### config.mk
export PLATFORM = ihp-sg13g2
export DESIGN_NAME = synth_cfg_ctrl_flat
export DESIGN_NICKNAME = d
export VERILOG_FILES = /design/src/rtl/synth_cfg_ctrl_pkg.sv /design/src/rtl/synth_cfg_ctrl_if.sv /design/src/rtl/synth_cfg_ctrl_spi_pin_sync.sv /design/src/rtl/synth_cfg_ctrl.sv /design/src/flat_wrapper.sv
export SDC_FILE = /design/constraint.sdc
export NUM_CORES = 1
export LEC_CHECK = 0
export BUFFER_PORTS_ARGS = -buffer_cell sg13g2_buf_4
export CAP_MARGIN = 40
export CORE_ASPECT_RATIO = 0.75
export CORE_UTILIZATION = 57
export DETAILED_ROUTE_END_ITERATION = 7
export PLACE_DENSITY_LB_ADDON = 0.15
export SYNTH_ARGS = -nofsm -noshare
export SYNTH_HDL_FRONTEND = slang
export SYNTH_SLANG_ARGS = --single-unit
### constraint.sdc
create_clock -name clk -period 1.35 [get_ports clk]
set_input_delay 0.135 -clock clk [delete_from_list [all_inputs] [get_ports clk]]
set_output_delay 0.135 -clock clk [all_outputs]
set_load 0.01 [all_outputs]
### src/rtl/synth_cfg_ctrl_pkg.sv
// Shared constants, opcodes and FSM state type for the synth voice configuration controller.
package synth_pkg;

    localparam int CFG_W = 60;
    localparam int PAD_W = 64;

    localparam logic [7:0] OP_WRITE_CFG = 8'h01;
    localparam logic [7:0] OP_GATE_ON   = 8'h02;
    localparam logic [7:0] OP_GATE_OFF  = 8'h03;

    localparam int AI_LSB  = 0;
    localparam int DI_LSB  = 8;
    localparam int S_LSB   = 16;
    localparam int RI_LSB  = 24;
    localparam int OSC_LSB = 32;
    localparam int FA_LSB  = 44;
    localparam int FB_LSB  = 52;

    typedef enum logic [2:0] {
        IDLE     = 3'd0,
        OPCODE   = 3'd1,
        PAYLOAD  = 3'd2,
        WAIT_END = 3'd3,
        ERROR    = 3'd4
    } state_t;

endpackage

### src/rtl/synth_cfg_ctrl_if.sv
// SPI pin bundle between the host-side driver and the configuration controller.
interface synth_cfg_ctrl_if;
    logic sclk;
    logic mosi;
    logic nss;

    modport master (output sclk, output mosi, output nss);
    modport slave  (input  sclk, input  mosi, input  nss);
endinterface

### src/rtl/synth_cfg_ctrl_spi_pin_sync.sv
// Brings the asynchronous SPI pins into the clk domain and produces registered edge strobes.
module spi_pin_sync #(
    parameter int SYNC_STAGES = 2
) (
    input  logic clk,
    input  logic arstn,
    input  logic sclk_i,
    input  logic mosi_i,
    input  logic nss_i,
    output logic sclk_rise_o,
    output logic nss_fall_o,
    output logic nss_rise_o,
    output logic mosi_s_o
);

    logic [SYNC_STAGES-1:0] sclk_sync_q;
    logic [SYNC_STAGES-1:0] mosi_sync_q;
    logic [SYNC_STAGES-1:0] nss_sync_q;
    logic                   sclk_prev_q;
    logic                   nss_prev_q;

    // Synchroniser chains, edge history and registered strobes; idle bus is sclk low, nss high.
    always_ff @(posedge clk or negedge arstn) begin
        if (!arstn) begin
            sclk_sync_q <= '0;
            mosi_sync_q <= '0;
            nss_sync_q  <= '1;
            sclk_prev_q <= 1'b0;
            nss_prev_q  <= 1'b1;
            sclk_rise_o <= 1'b0;
            nss_fall_o  <= 1'b0;
            nss_rise_o  <= 1'b0;
            mosi_s_o    <= 1'b0;
        end else begin
            sclk_sync_q <= {sclk_sync_q[SYNC_STAGES-2:0], sclk_i};
            mosi_sync_q <= {mosi_sync_q[SYNC_STAGES-2:0], mosi_i};
            nss_sync_q  <= {nss_sync_q[SYNC_STAGES-2:0], nss_i};
            sclk_prev_q <= sclk_sync_q[SYNC_STAGES-1];
            nss_prev_q  <= nss_sync_q[SYNC_STAGES-1];
            sclk_rise_o <= sclk_sync_q[SYNC_STAGES-1] & ~sclk_prev_q;
            nss_fall_o  <= ~nss_sync_q[SYNC_STAGES-1] & nss_prev_q;
            nss_rise_o  <= nss_sync_q[SYNC_STAGES-1] & ~nss_prev_q;
            mosi_s_o    <= mosi_sync_q[SYNC_STAGES-1];
        end
    end

endmodule

### src/rtl/synth_cfg_ctrl.sv
// Framed SPI slave: decodes an opcode byte, stages voice config in a shadow and commits at frame end.
module synth_cfg_ctrl #(
    parameter int SYNC_STAGES = 2,
    parameter int CFG_W       = synth_pkg::CFG_W,
    parameter int PAD_W       = synth_pkg::PAD_W
) (
    input  logic             clk,
    input  logic             arstn,
    synth_cfg_ctrl_if.slave  spi,
    output logic [CFG_W-1:0] cfg_o,
    output logic             cfg_upd_o,
    output logic             trig_o,
    output logic             mute_o,
    output logic             frame_err_o
);
    import synth_pkg::*;

    logic sclk_rise_s, nss_fall_s, nss_rise_s, mosi_s;

    spi_pin_sync #(.SYNC_STAGES(SYNC_STAGES)) u_sync (
        .clk         (clk),
        .arstn       (arstn),
        .sclk_i      (spi.sclk),
        .mosi_i      (spi.mosi),
        .nss_i       (spi.nss),
        .sclk_rise_o (sclk_rise_s),
        .nss_fall_o  (nss_fall_s),
        .nss_rise_o  (nss_rise_s),
        .mosi_s_o    (mosi_s)
    );

    state_t           state_q, state_d;
    logic [7:0]       op_q, op_d;
    logic [6:0]       cnt_q, cnt_d;
    // Only the low CFG_W payload bits survive; the pad bits shift out of the top.
    logic [CFG_W-1:0] shadow_q, shadow_d;
    logic [CFG_W-1:0] cfg_q, cfg_d;
    logic             upd_q, upd_d;
    logic             trig_q, trig_d;
    logic             mute_q, mute_d;
    logic             err_q, err_d;

    // State, shadow and output registers.
    always_ff @(posedge clk or negedge arstn) begin
        if (!arstn) begin
            state_q  <= IDLE;
            op_q     <= 8'h00;
            cnt_q    <= 7'd0;
            shadow_q <= '0;
            cfg_q    <= '0;
            upd_q    <= 1'b0;
            trig_q   <= 1'b0;
            mute_q   <= 1'b0;
            err_q    <= 1'b0;
        end else begin
            state_q  <= state_d;
            op_q     <= op_d;
            cnt_q    <= cnt_d;
            shadow_q <= shadow_d;
            cfg_q    <= cfg_d;
            upd_q    <= upd_d;
            trig_q   <= trig_d;
            mute_q   <= mute_d;
            err_q    <= err_d;
        end
    end

    // Next state; frame end outranks an abort, which outranks a same-cycle sclk edge.
    always_comb begin
        state_d  = state_q;
        op_d     = op_q;
        cnt_d    = cnt_q;
        shadow_d = shadow_q;
        cfg_d    = cfg_q;
        upd_d    = 1'b0;
        trig_d   = trig_q;
        mute_d   = mute_q;
        err_d    = 1'b0;
        if (state_q == IDLE) begin
            if (nss_fall_s) begin
                state_d = OPCODE;
                cnt_d   = 7'd0;
                op_d    = 8'h00;
            end else begin
                state_d = IDLE;
            end
        end else if (nss_rise_s) begin
            state_d = IDLE;
            cnt_d   = 7'd0;
            if (state_q == WAIT_END) begin
                case (op_q)
                    OP_WRITE_CFG: begin
                        cfg_d  = shadow_q;
                        upd_d  = 1'b1;
                        mute_d = 1'b0;
                    end
                    OP_GATE_ON:  trig_d = 1'b1;
                    OP_GATE_OFF: trig_d = 1'b0;
                    default: begin
                        err_d  = 1'b1;
                        mute_d = 1'b0;
                    end
                endcase
            end else begin
                err_d  = 1'b1;
                mute_d = 1'b0;
            end
        end else if (nss_fall_s) begin
            err_d   = 1'b1;
            mute_d  = 1'b0;
            state_d = OPCODE;
            cnt_d   = 7'd0;
            op_d    = 8'h00;
        end else if (sclk_rise_s) begin
            case (state_q)
                OPCODE: begin
                    op_d = {op_q[6:0], mosi_s};
                    if (cnt_q == 7'd7) begin
                        cnt_d = 7'd0;
                        case (op_d)
                            OP_WRITE_CFG: begin
                                state_d = PAYLOAD;
                                mute_d  = 1'b1;
                            end
                            OP_GATE_ON:  state_d = WAIT_END;
                            OP_GATE_OFF: state_d = WAIT_END;
                            default:     state_d = ERROR;
                        endcase
                    end else begin
                        cnt_d = cnt_q + 7'd1;
                    end
                end
                PAYLOAD: begin
                    shadow_d = {shadow_q[CFG_W-2:0], mosi_s};
                    if (cnt_q == 7'(PAD_W - 1)) begin
                        state_d = WAIT_END;
                        cnt_d   = 7'd0;
                    end else begin
                        cnt_d = cnt_q + 7'd1;
                    end
                end
                WAIT_END: state_d = ERROR;
                default:  state_d = state_q;
            endcase
        end else begin
            state_d = state_q;
        end
    end

    assign cfg_o       = cfg_q;
    assign cfg_upd_o   = upd_q;
    assign trig_o      = trig_q;
    assign mute_o      = mute_q;
    assign frame_err_o = err_q;

endmodule
### src/flat_wrapper.sv
// flat-port wrapper written by rule: the top's interface ports become plain ports
module synth_cfg_ctrl_flat import synth_pkg::*;
#(
    parameter int SYNC_STAGES = 2,
    parameter int CFG_W       = synth_pkg::CFG_W,
    parameter int PAD_W       = synth_pkg::PAD_W
)
  (clk, arstn, cfg_o, cfg_upd_o, trig_o, mute_o, frame_err_o, spi_sclk, spi_mosi, spi_nss);
  synth_cfg_ctrl_if spi_i ();
  input  logic clk;
  input  logic arstn;
  output logic [CFG_W-1:0] cfg_o;
  output logic cfg_upd_o;
  output logic trig_o;
  output logic mute_o;
  output logic frame_err_o;
  input wire logic [$bits(spi_i.sclk)-1:0] spi_sclk;
  input wire logic [$bits(spi_i.mosi)-1:0] spi_mosi;
  input wire logic [$bits(spi_i.nss)-1:0] spi_nss;
  assign spi_i.sclk = spi_sclk;
  assign spi_i.mosi = spi_mosi;
  assign spi_i.nss = spi_nss;
  synth_cfg_ctrl #(.SYNC_STAGES(SYNC_STAGES), .CFG_W(CFG_W), .PAD_W(PAD_W)) u_core (.clk(clk), .arstn(arstn), .spi(spi_i), .cfg_o(cfg_o), .cfg_upd_o(cfg_upd_o), .trig_o(trig_o), .mute_o(mute_o), .frame_err_o(frame_err_o));
endmodule
## Word-level counts from Yosys, hierarchy flattened

Index checks and enable logic that the tools add are counted.

| storage, ports and cells | value |
|---|---|
| memories kept | 0 |
| word-level logic and storage cells | 104 |
| output and inout port bits | 64 |
| bits in read-only memories | 0 |
| register bits | 154 |
| RAM bits | 0 |
| bits in latches | 0 |

| operators by class | value |
|---|---|
| mux-type cells | 41 |
| div/mod/pow operators | 0 |
| shifts and indexed selects | 0 |
| $mul | 0 |
| bitwise logic cells | 9 |
| $add $sub $neg | 1 |
| $lt $le $gt $ge | 0 |
| eq/ne operators | 16 |
| reduce and logical (&&, ||, !) cells | 19 |

Operators with widths:

| cell | number |
|---|---|
| $mux 7 | 7 |
| $mux 8 | 6 |
| $eq 8x2->1 const B | 4 |
| $mux 1 | 18 |
| $mux 3 | 6 |
| $eq 8x1->1 const B | 2 |
| $reduce_and 4->1 | 4 |
| $pmux 7 s2 | 1 |
| $reduce_bool 3->1 | 4 |
| $ne 5x3->1 const B | 2 |
| $pmux 3 s3 | 1 |
| $reduce_bool 4->1 | 2 |
| $add 7x1->7 const B | 1 |
| $eq 7x3->1 const B | 1 |
| $eq 7x6->1 const B | 1 |
| $eq 3x2->1 const B | 2 |
| $not 1->1 | 6 |
| $pmux 3 s2 | 1 |
| $reduce_and 6->1 | 1 |
| $reduce_bool 6->1 | 1 |
| $reduce_and 5->1 | 1 |
| $reduce_or 2->1 | 2 |
| $and 1x1->1 | 3 |
| $eq 3x1->1 const B | 1 |
| 8 further kinds | 8 |

## Longest topological paths before layout

Gate-level depths: netlist (run 1).

| logic depth | value |
|---|---|
| word-level depth | 9 |
| depth in mapped cells | 7 |

## Modules after synthesis

From an unflattened synthesis (run 1), not the netlist that was laid out.

| second synthesis, totals | value |
|---|---|
| cell total of the unflattened synthesis | 414 |
| area total of the unflattened synthesis | 11332.7 um^2 |

By module, submodules not included:

| module | cells each | area each (um^2) | seq. area each (um^2) | times used |
|---|---|---|---|---|
| synth_cfg_ctrl | 398 | 10712.1 | 6956.4 | 1 |
| spi_pin_sync | 16 | 620.5 | 587.9 | 1 |

## Worst setup path before layout (run 1)

OpenSTA, ideal clock, no wires.

| timing | value |
|---|---|
| path type | register to register |
| start | register u_core.op_q[5] |
| end | register u_core.cfg_q[0] (netlist: u_core.cfg_o[0]) |
| period minus slack after synthesis | 1.106 ns |
| arrival time | 0.988 ns |
| required time | 1.232 ns |
| setup time | 0.118 ns |
| cell stages (with the launch flop) | 7 |
| slack | 0.244 ns |
| cells stage by stage | dfrbpq_1 > or4_1 > nor3_2 > nand3_1 > buf_8 > buf_16 > mux2_1 |

| between the ends | value |
|---|---|
| word-level cells in the longest chain between the ends | 2 |

Ends and longest elaborated chain:

| what | RTL line | source |
|---|---|---|
| start: declaration | synth_cfg_ctrl.sv:33 | `logic [7:0] op_q, op_d;` |
| start signal: assignment | synth_cfg_ctrl.sv:57 | `op_q <= op_d;` |
| $eq 8x1->1 | synth_cfg_ctrl.sv:91 | `case (op_q)` |
| $reduce_and 4->1 (no source line) | -- |  |
| end signal: assignment | synth_cfg_ctrl.sv:60 | `cfg_q <= cfg_d;` |
| end: declaration | synth_cfg_ctrl.sv:37 | `logic [CFG_W-1:0] cfg_q, cfg_d;` |

Every way passes these cells.
A chain may end at the register's enable or synchronous reset.

## Final worst setup path (run 1)

| timing | value |
|---|---|
| start | register u_core.op_q[4] |
| end | register u_core.cfg_q[22] (netlist: u_core.cfg_o[22]) |

The elaborated chain is that of the path after synthesis.

==> metrics.txt, run 1 <==
WP depth 6; Worst Path Buf+Inv 2; Cell variety after synth 31; initial core utilization 57.8%; Clk pwr share 42.2%; critical path's largest stage delay 0.23 ns; fin util 71.3%; largest area contributor in the netlist dfrbpq_1; Final Hold Fails 0; register area 0.00754 mm2; Power, Total 11.9 mW; Worst EP arrival 1.50 ns; FF-to-FF End u_core.cfg_o[22]; core area 0.0197 mm2; CP Class flip-flop to flip-flop; Max Cap Viol 0; CTS tree done; P_int 10.0 mW; Peak Freq 800 MHz; largest net degree at the start of global routing 17; grt Metal3 use 12.7%; Peak supply drop around 0.011 V; #FFs+latches synth approximately 150; Critical Path End u_core.cfg_o[22]; leakage power roughly 480 nW; Final nets 577; Max-slew headroom 90.3%; R2R depth 6; RSZ-0062 raised after global routing false; clock sink count 154; Hold Path Class input pin to asynchronous set/reset pin; syn_area_per_cell 27.7 um2; area grow syn2layout 23.2%; Root Driver buf_8; Net Sw Frac 15.7%; global-route wire length before repair 26000 um; status finished, violations left; power per cell area approximately 850 mW/mm2; share of the synthesized area in the top cell type 66.3%; Critical path origin u_core.op_q[4]; initial detailed-routing violation count 159; grt Metal4 use 0%; DR pass1 iterations 4; vias in the first global route roughly 4k; pins over their fanout limit 1; IO Count 69; via count 3486; most common cell after layout, fill and taps aside dfrbpq_1; Global Route Usage Sum 7.30%; sequential-to-total area share from yosys stat 66.3%; number of antenna diodes 0; Max Buffers Root-to-Sink 3; CP Cell Sequence or4_1 > nor3_2 > nand3_1 > buf_4 > buf_2 > mux2_1; post-route ant nets 0; GPL Wtd Cong 0.492; DRC viols 0; failing checks fanout limit; YS warnings 1; DIE WIDTH between 150 and 200 um; Crit. End Element flip-flop; reg2reg start u_core.op_q[4]; worst reg2reg setup slack 0.1 ns; drt total wl 16200 um; fillers between 700 and 800; die height 157 um; Cells after Synth a little over 400; Slew Limit Fails 0; Max FO, Critical Path 8; skew final just over 0.006 ns; # setup viols final 0; CP Data Required Time 1.60 ns; dominant cells by area after synthesis dfrbpq_1 66%, mux2_1 21%, buf_16 2.4%; Post-Syn Area 0.0114 mm2; grt ovf 0; clock latency at the later pin of the worst-skew pair 0.37 ns; most frequent cells in the layout 154 x dfrbpq_1, 129 x mux2_1, 77 x buf_4; GR Metal2 Demand/Resource about 17%; critical path startpoint category flip-flop; clock-pin slew on the worst setup and hold paths around 0.030 ns; Least-Margin Pin Slew 0.244 ns; vias per inst 6.05; die area 0.0312 mm2; busiest grt layer Metal2; sequential cell fraction of total power 53.3%; Logic pwr share 4.5%; Psw approximately 1.9 mW; Tapcells 0; Std-Cell Rows 32; HPWL Detailed 11800 um; port bufs 68; Post-Syn Nets 416; setup_tns 0 ns; share of cells above drive strength 1 25.2%; Worst path slowest cell or4_1; total CTS buffers 49; Multi-input gate area 0.00332 mm2; drt wl/cell 28.0 um; CTS H-Tree Depth 5; Tmin final 1.25 ns; CP top delay family simple AND/OR/NAND/NOR gates; final period utilization about 93%; initial antenna violation count 0
[metal layers]
metal | routed length (um) | share of wire (%)
Metal2 | 8350 | 52
Metal3 | 7720 | 48
Metal5 | 0 | 0
Metal4 | 84 | 0.52
[cell families (layout without fill, tap and decap cells)]
kind of cell	Yosys count	after routing	synth area share (%)
DFF	154	154	66.3
xor gates and xnor gates	1	1	0.128
buffers and inverters	30	195	4.58
and+or+nand+nor	69	69	5.79
AOI/OAI and AO/OA	26	26	2.31
muxes	131	131	20.9
[timing repair]
item	4_1_cts	5_1_grt
hold endpoints to repair	3	0
endpoints found under the setup margin	0	11
hold buffers	3	0
gates resized for setup	0	2
setup buffers	0	0
[power groups by stage]
stage	Clock (mW)	Sequential [mW]	Combinational, mW
floorplan	0	6.36	0.374
global placement	0	6.38	0.516
detailed placement	0	6.39	0.525
CTS	5.07	6.34	0.532
global route	5.31	6.34	0.597
finish	5.02	6.34	0.541
[flip-flops by register name (all words and copies together), names as in the netlist]
name	count
u_core.cfg_o	60
u_core.shadow_q	60
u_core.op_q	8
u_core.cnt_q	7
u_core.state_q	3
u_core.u_sync.mosi_sync_q	2
u_core.u_sync.nss_sync_q	2
u_core.u_sync.sclk_sync_q	2
u_core.cfg_upd_o	1
u_core.frame_err_o	1
u_core.mute_o	1
u_core.trig_o	1
u_core.u_sync.mosi_s_o	1
u_core.u_sync.nss_fall_o	1
u_core.u_sync.nss_prev_q	1
u_core.u_sync.nss_rise_o	1
u_core.u_sync.sclk_prev_q	1
u_core.u_sync.sclk_rise_o	1
[layout make-up]
class | count | share of cell area [%]
inverter | 8 | 0.310
timing repair buffer | 132 | 11.3
multi-input combinational | 227 | 23.7
sequential | 154 | 53.8
clock inverter | 6 | 0.233
clock buffer | 49 | 10.7
[worst register-to-register path: cells and delay by family, from the launching register on]
kind,cells,stage delay [ns]
flip-flops,1,0.19
buffers and inverters,2,0.29
AND/OR/NAND/NOR,3,0.51
multiplexers,1,0.15
[worst min-delay path by stage]
stage / start / to / slack, ns / cells past startpoint
2_1_floorplan: spi_mosi / u_core.u_sync.mosi_sync_q[0] / 0.17 / 0
3_3_place_gp: u_core.u_sync.nss_sync_q[0] / u_core.u_sync.nss_sync_q[1] / 0.19 / 0
3_5_place_dp: u_core.u_sync.mosi_sync_q[0] / u_core.u_sync.mosi_sync_q[1] / 0.19 / 0
4_1_cts: arstn / u_core.shadow_q[30] / 0.05 / 2
5_1_grt: arstn / u_core.shadow_q[30] / 0.05 / 2
6_report: arstn / u_core.shadow_q[30] / 0.06 / 2
[synth_stat cells, drive strengths merged]
cell,n
inv,8
and2,11
o21ai,13
nand3,8
nand3b,2
a21oi,7
nor2b,5
buf,22
a221oi,1
xor2,1
or2,1
nor2,10
nor4,3
and3,4
nand2,7
a21o,4
nand2b,7
or4,1
nor3,9
mux2,131
and4,1
a22oi,1
dfrbpq,154
[through the flow]
step | area (um2) | setup WS (ns) | hold WS [ns] | instances
after floorplan | 11400 | 0.244 | 0.167 | 411
after global placement | 12400 | 0.173 | 0.187 | 518
final | 14000 | 0.0996 | 0.0591 | 576
after CTS | 14000 | 0.0867 | 0.0535 | 576
after detailed placement | 12400 | 0.0934 | 0.185 | 518
after global routing | 14000 | 0.00627 | 0.0497 | 576
Power figures use the tool's default switching activity.
==> run 2: changes to the inputs <==
--- a/config.mk
+++ b/config.mk
@@ -8,9 +8,10 @@
 export BUFFER_PORTS_ARGS = -buffer_cell sg13g2_buf_4
 export CAP_MARGIN = 40
 export CORE_ASPECT_RATIO = 0.75
-export CORE_UTILIZATION = 57
+export CORE_UTILIZATION = 40
 export DETAILED_ROUTE_END_ITERATION = 7
 export PLACE_DENSITY_LB_ADDON = 0.15
+export REMOVE_ABC_BUFFERS = 1
 export SYNTH_ARGS = -nofsm -noshare
 export SYNTH_HDL_FRONTEND = slang
 export SYNTH_SLANG_ARGS = --single-unit
==> metrics.txt, run 2 (synthesis gave the netlist of run 1 again) <==
leakage power 989 nW (+100%); CP Cell Sequence and3_1 > and3_1 > nand3b_1 > a221oi_1 > mux2_1; CTS tree done; pins over their fanout limit 1 (unchanged); IO Count 69 (unchanged); Crit. End Element flip-flop; Slew Limit Fails 0 (unchanged); hold slack 0.0874 ns (+0.0283 ns); skew final 0.00965 ns (+0.00361 ns); DRC viols 0 (unchanged); Tapcells 0 (unchanged); Worst Path Buf+Inv 0 (-2); global-route wire length before repair 26500 um (+1.8%); RSZ-0062 raised after global routing false; Root Driver buf_8; Peak Freq 798 MHz (-0.17%); Resize count post-CTS 0 (unchanged); vias per inst 6.16 (+1.7%); CTS H-Tree Depth 5 (unchanged); Tmin final 1.25 ns (+0.00219 ns); CP Class flip-flop to flip-flop; Global Route Usage Sum 5.51% (-1.8 points); initial detailed-routing violation count 127 (-20%); Hold Path Class input pin to asynchronous set/reset pin; clock sink count 154 (unchanged); share of cells above drive strength 1 24.8% (-0.39 points); CP most frequent cell and3_1; Max Buffers Root-to-Sink 3 (unchanged); power per cell area 853 mW/mm2 (+0.50%); CP top delay family simple AND/OR/NAND/NOR gates; fin util 50.0% (-21 points); DIE WIDTH 230 um (+16%); dpl ws 0.123 ns (+0.0293 ns); grt ovf 0 (unchanged); drt total wl 16900 um (+4.4%); worst setup margin 0.0974 ns (-0.00219 ns); Worst path slowest cell dfrbpq_1; DR pass1 iterations 4 (unchanged); setup_tns 0 ns (unchanged); via count 3528 (+1.2%); critical path's largest stage delay 0.25 ns (+0.02 ns); Final nets 574 (-0.52%); post-route ant nets 0 (unchanged); Max FO, Critical Path 8 (unchanged); die height 181 um (+15%); Max-slew headroom 90.6% (+0.34 points); Power, Total 11.9 mW (about the same); number of antenna diodes 0 (unchanged); failing checks fanout limit; Worst EP arrival 1.50 ns (about the same); die area 0.0416 mm2 (+33%); clock-pin slew on the worst setup and hold paths 0.03 ns (about the same); critical path startpoint category flip-flop; Final Hold Fails 0 (unchanged); CP Data Required Time 1.60 ns (about the same); core area 0.0279 mm2 (+42%); total CTS buffers 49 (unchanged); initial antenna violation count 0 (unchanged); status finished, violations left; # setup viols final 0 (unchanged); most common cell after layout, fill and taps aside dfrbpq_1; HPWL Detailed 12200 um (+3.2%); Peak supply drop 0.00884 V (-19%); port bufs 68 (unchanged); drt wl/cell 29.4 um (+5.0%); final period utilization 92.8% (+0.16 points); clock latency at the later pin of the worst-skew pair 0.37 ns (about the same); area grow syn2layout 22.6%; GPL Wtd Cong 0.484 (-1.7%); largest net degree at the start of global routing 17 (unchanged); initial core utilization 40.8% (-17 points); Std-Cell Rows 38 (+19%); vias in the first global route 3944 (+0.82%); Least-Margin Pin Slew 0.235 ns (-0.00861 ns); Max Cap Viol 0 (unchanged); most frequent cells in the layout 154 x dfrbpq_1, 129 x mux2_1, 73 x buf_4
## run 2: cell types whose count changed in the layout (fill, tap and decap cells not counted), sizes merged
cell,previous run,this run
buf,178,175
## run 2: through the flow
stage               instances  instance area [um2]
finish                    573                14000
global route              573                14000
CTS                       573                14000
detailed placement        515                12400
global placement          515                12400
floorplan                 389                10900
## run 2: cell type report
type,instances,area [um2]
clock buffer,49,1500
clock inverter,6,32.7
fill,1495,14000
inverter,8,43.5
multi-input combinational,227,3320
sequential,154,7540
timing repair buffer,129,1520
## run 2: worst reg2reg max path: cells and delay by family (launching register included)
kind	cells	stage delay (ns)
flip-flops	1	0.25
AO/OA/AOI/OAI	1	0.21
AND/OR/NAND/NOR	3	0.54
multiplexers	1	0.13
## run 2: per-layer routing
layer	wire [um]	track usage, %	part of all wire [%]	vias up
Metal5	0	0	0	-
Metal4	83	0	0.49	0
Metal3	8440	10.1	50	20
Metal2	8350	12.0	50	1615
Metal1	-	-	-	1893
## run 2: path summary, 6_finish.rpt
path	slack, ns	startpoint	endpoint	cells past startpoint
worst max-delay path	0.1	u_core.cnt_q[0]	u_core.state_q[0]	5
worst min-delay path	0.09	arstn	u_core.shadow_q[1]	2
worst max register to register	0.1	u_core.cnt_q[0]	u_core.state_q[0]	5
worst min register to register	0.19	u_core.u_sync.sclk_sync_q[0]	u_core.u_sync.sclk_sync_q[1]	0
max in group asynchronous	0.89	arstn	u_core.op_q[0]	3
min in group clk	0.19	u_core.u_sync.sclk_sync_q[0]	u_core.u_sync.sclk_sync_q[1]	0
## run 2: power breakdown
part | switching (mW) | internal, mW | total [mW]
Clock | 1.50 | 3.52 | 5.02
Sequential | 0.0626 | 6.28 | 6.35
Combinational | 0.307 | 0.225 | 0.532
Total | 1.87 | 10.0 | 11.9
## run 2: timing repair
item | CTS | global route
endpoints found under the hold margin | 3 | 0
hold buffers | 3 | 0
setup buffers | 0 | 0
==> run 3: changes to the inputs <==
--- a/config.mk
+++ b/config.mk
@@ -5,7 +5,7 @@
 export SDC_FILE = /design/constraint.sdc
 export NUM_CORES = 1
 export LEC_CHECK = 0
-export BUFFER_PORTS_ARGS = -buffer_cell sg13g2_buf_4
+export BUFFER_PORTS_ARGS = -buffer_cell sg13g2_buf_2
 export CAP_MARGIN = 40
 export CORE_ASPECT_RATIO = 0.75
 export CORE_UTILIZATION = 40
==> metrics.txt, run 3 (synthesis gave the netlist of run 1 again) <==
status finished, violations left; failing checks fanout limit; CP Class flip-flop to flip-flop; Hold Path Class input pin to asynchronous set/reset pin; port bufs 68 (unchanged); Critical path origin u_core.cnt_q[0]; most common cell after layout, fill and taps aside dfrbpq_1; vias per inst 6.21 (+0.80%); initial core utilization 40.8% (unchanged); Global Route Usage Sum 5.55% (+0.042 points); Final Hold Fails 0 (unchanged); DIE WIDTH 230 um (unchanged); share of cells above drive strength 1 25.5% (+0.74 points); Max-slew headroom 89.1% (-1.5 points); reg2reg start u_core.cnt_q[0]; Max Cap Viol 0 (unchanged); power per cell area 870 mW/mm2 (+2.1%); post-route ant nets 0 (unchanged); Net Sw Frac 15.6% (-0.061 points); Logic pwr share 4.5% (about the same); final period utilization 90.7% (-2.1 points); clock-pin slew on the worst setup and hold paths 0.03 ns (about the same); vias in the first global route 4035 (+2.3%); clock latency at the later pin of the worst-skew pair 0.38 ns (about the same); fillers 1496 (+0.067%); area grow syn2layout 20.0%; Tapcells 0 (unchanged); initial antenna violation count 0 (unchanged); DRC viols 0 (unchanged); Worst EP arrival 1.48 ns (-0.02 ns); worst reg2reg setup slack 0.13 ns (+0.03 ns); largest net degree at the start of global routing 17 (unchanged); global-route wire length before repair 26700 um (+0.65%); Least-Margin Pin Slew 0.273 ns (+0.0375 ns); grt ovf 0 (unchanged); initial detailed-routing violation count 156 (+23%); pins over their fanout limit 1 (unchanged); R2R depth 5 (unchanged); via count 3550 (+0.62%); Clk pwr share 42.2% (about the same); Final nets 573 (-0.17%); critical path startpoint category flip-flop; fin util 48.9% (-1.1 points); CP Data Required Time 1.61 ns (about the same); RSZ-0062 raised after global routing false; Tmin final 1.22 ns (-0.0285 ns); P_int 10.0 mW (about the same); leakage power 1000 nW (+1.4%); number of antenna diodes 0 (unchanged); DR pass1 iterations 4 (unchanged); Max Buffers Root-to-Sink 3 (unchanged); clock sink count 154 (unchanged); total CTS buffers 49 (unchanged); Peak supply drop 0.00888 V (+0.39%); most frequent cells in the layout 154 x dfrbpq_1, 129 x mux2_1, 77 x buf_2; die height 181 um (unchanged); die area 0.0416 mm2 (unchanged); GPL Wtd Cong 0.484 (about the same); skew final 0.0200 ns (+0.0104 ns); Std-Cell Rows 38 (unchanged); FF-to-FF End u_core.state_q[0]; Root Driver buf_8; Psw 1.86 mW (-0.48%); drt total wl 16600 um (-1.8%); # setup viols final 0 (unchanged); HPWL Detailed 11800 um (-3.0%); sequential cell fraction of total power 53.3% (about the same); Slew Limit Fails 0 (unchanged); CTS H-Tree Depth 5 (unchanged); drt wl/cell 28.9 um (-1.7%); Crit. End Element flip-flop; Peak Freq 817 MHz (+2.3%); Max FO, Critical Path 8 (unchanged); CTS tree done; IO Count 69 (unchanged); Setup Buffers After CTS 0 (unchanged); core area 0.0279 mm2 (unchanged); hold slack 0.132 ns (+0.0450 ns)
==> run 3: routing by layer <==
metal	up-vias	wire length [um]	global-route usage (%)
Metal3	17	8140	9.91
Metal4	0	58	0
Metal2	1636	8360	12.5
Metal1	1897	-	-
Metal5	-	0	0
==> run 3: how the worst max path moves through the flow <==
stage | end | slack (ns) | cells after the start
after floorplan | u_core.cfg_o[59] | -1.65 | 4
after global placement | u_core.cfg_o[48] | 0.13 | 6
after detailed placement | u_core.cfg_o[45] | 0.12 | 6
after CTS | u_core.cfg_o[49] | 0.12 | 6
after global routing | u_core.state_q[0] | 0.03 | 5
final | u_core.state_q[0] | 0.13 | 5
==> run 3: final cells by class <==
type	instances	area [um2]	share of cell area (%)
inverters	8	43.5	0.319
clock inverters	6	32.7	0.239
clock buffers	49	1500	11.0
multi-input cells	227	3320	24.3
repair buffers	128	1220	8.91
flip-flops and latches	154	7540	55.2
==> run 3: per-stage QoR <==
| stage | cell area, um2 | setup slack, ns | power (mW) | TNS (ns) | std cells |
|---|---|---|---|---|---|
| 5_1_grt | 13700 | 0.0342 | 12.2 | 0 | 572 |
| 3_5_place_dp | 12100 | 0.119 | 6.92 | 0 | 514 |
| 4_1_cts | 13700 | 0.115 | 12.0 | 0 | 572 |
| 3_3_place_gp | 12100 | 0.128 | 6.91 | 0 | 514 |
| 2_1_floorplan | 10900 | -1.65 | 6.70 | -149.24 | 389 |
| 6_report | 13700 | 0.126 | 11.9 | 0 | 572 |
==> run 3: what timing repair did <==
action / CTS / global route
hold buffers: 3 / 0
resized for setup: 0 / 0
hold endpoints to repair: 3 / 0
==> run 3: worst max-delay path: stages, from the launching register on <==
cell	delay, ns
dfrbpq_1	0.25
and3_1	0.19
and3_1	0.18
nand3b_1	0.15
a221oi_1	0.21
mux2_1	0.13
==> run 3: power by group through the flow <==
stage | Clock (mW) | Combinational, mW | Sequential [mW]
5_1_grt | 5.31 | 0.595 | 6.34
6_report | 5.01 | 0.537 | 6.34
3_5_place_dp | 0 | 0.532 | 6.38
3_3_place_gp | 0 | 0.526 | 6.39
2_1_floorplan | 0 | 0.306 | 6.40
4_1_cts | 5.10 | 0.538 | 6.33
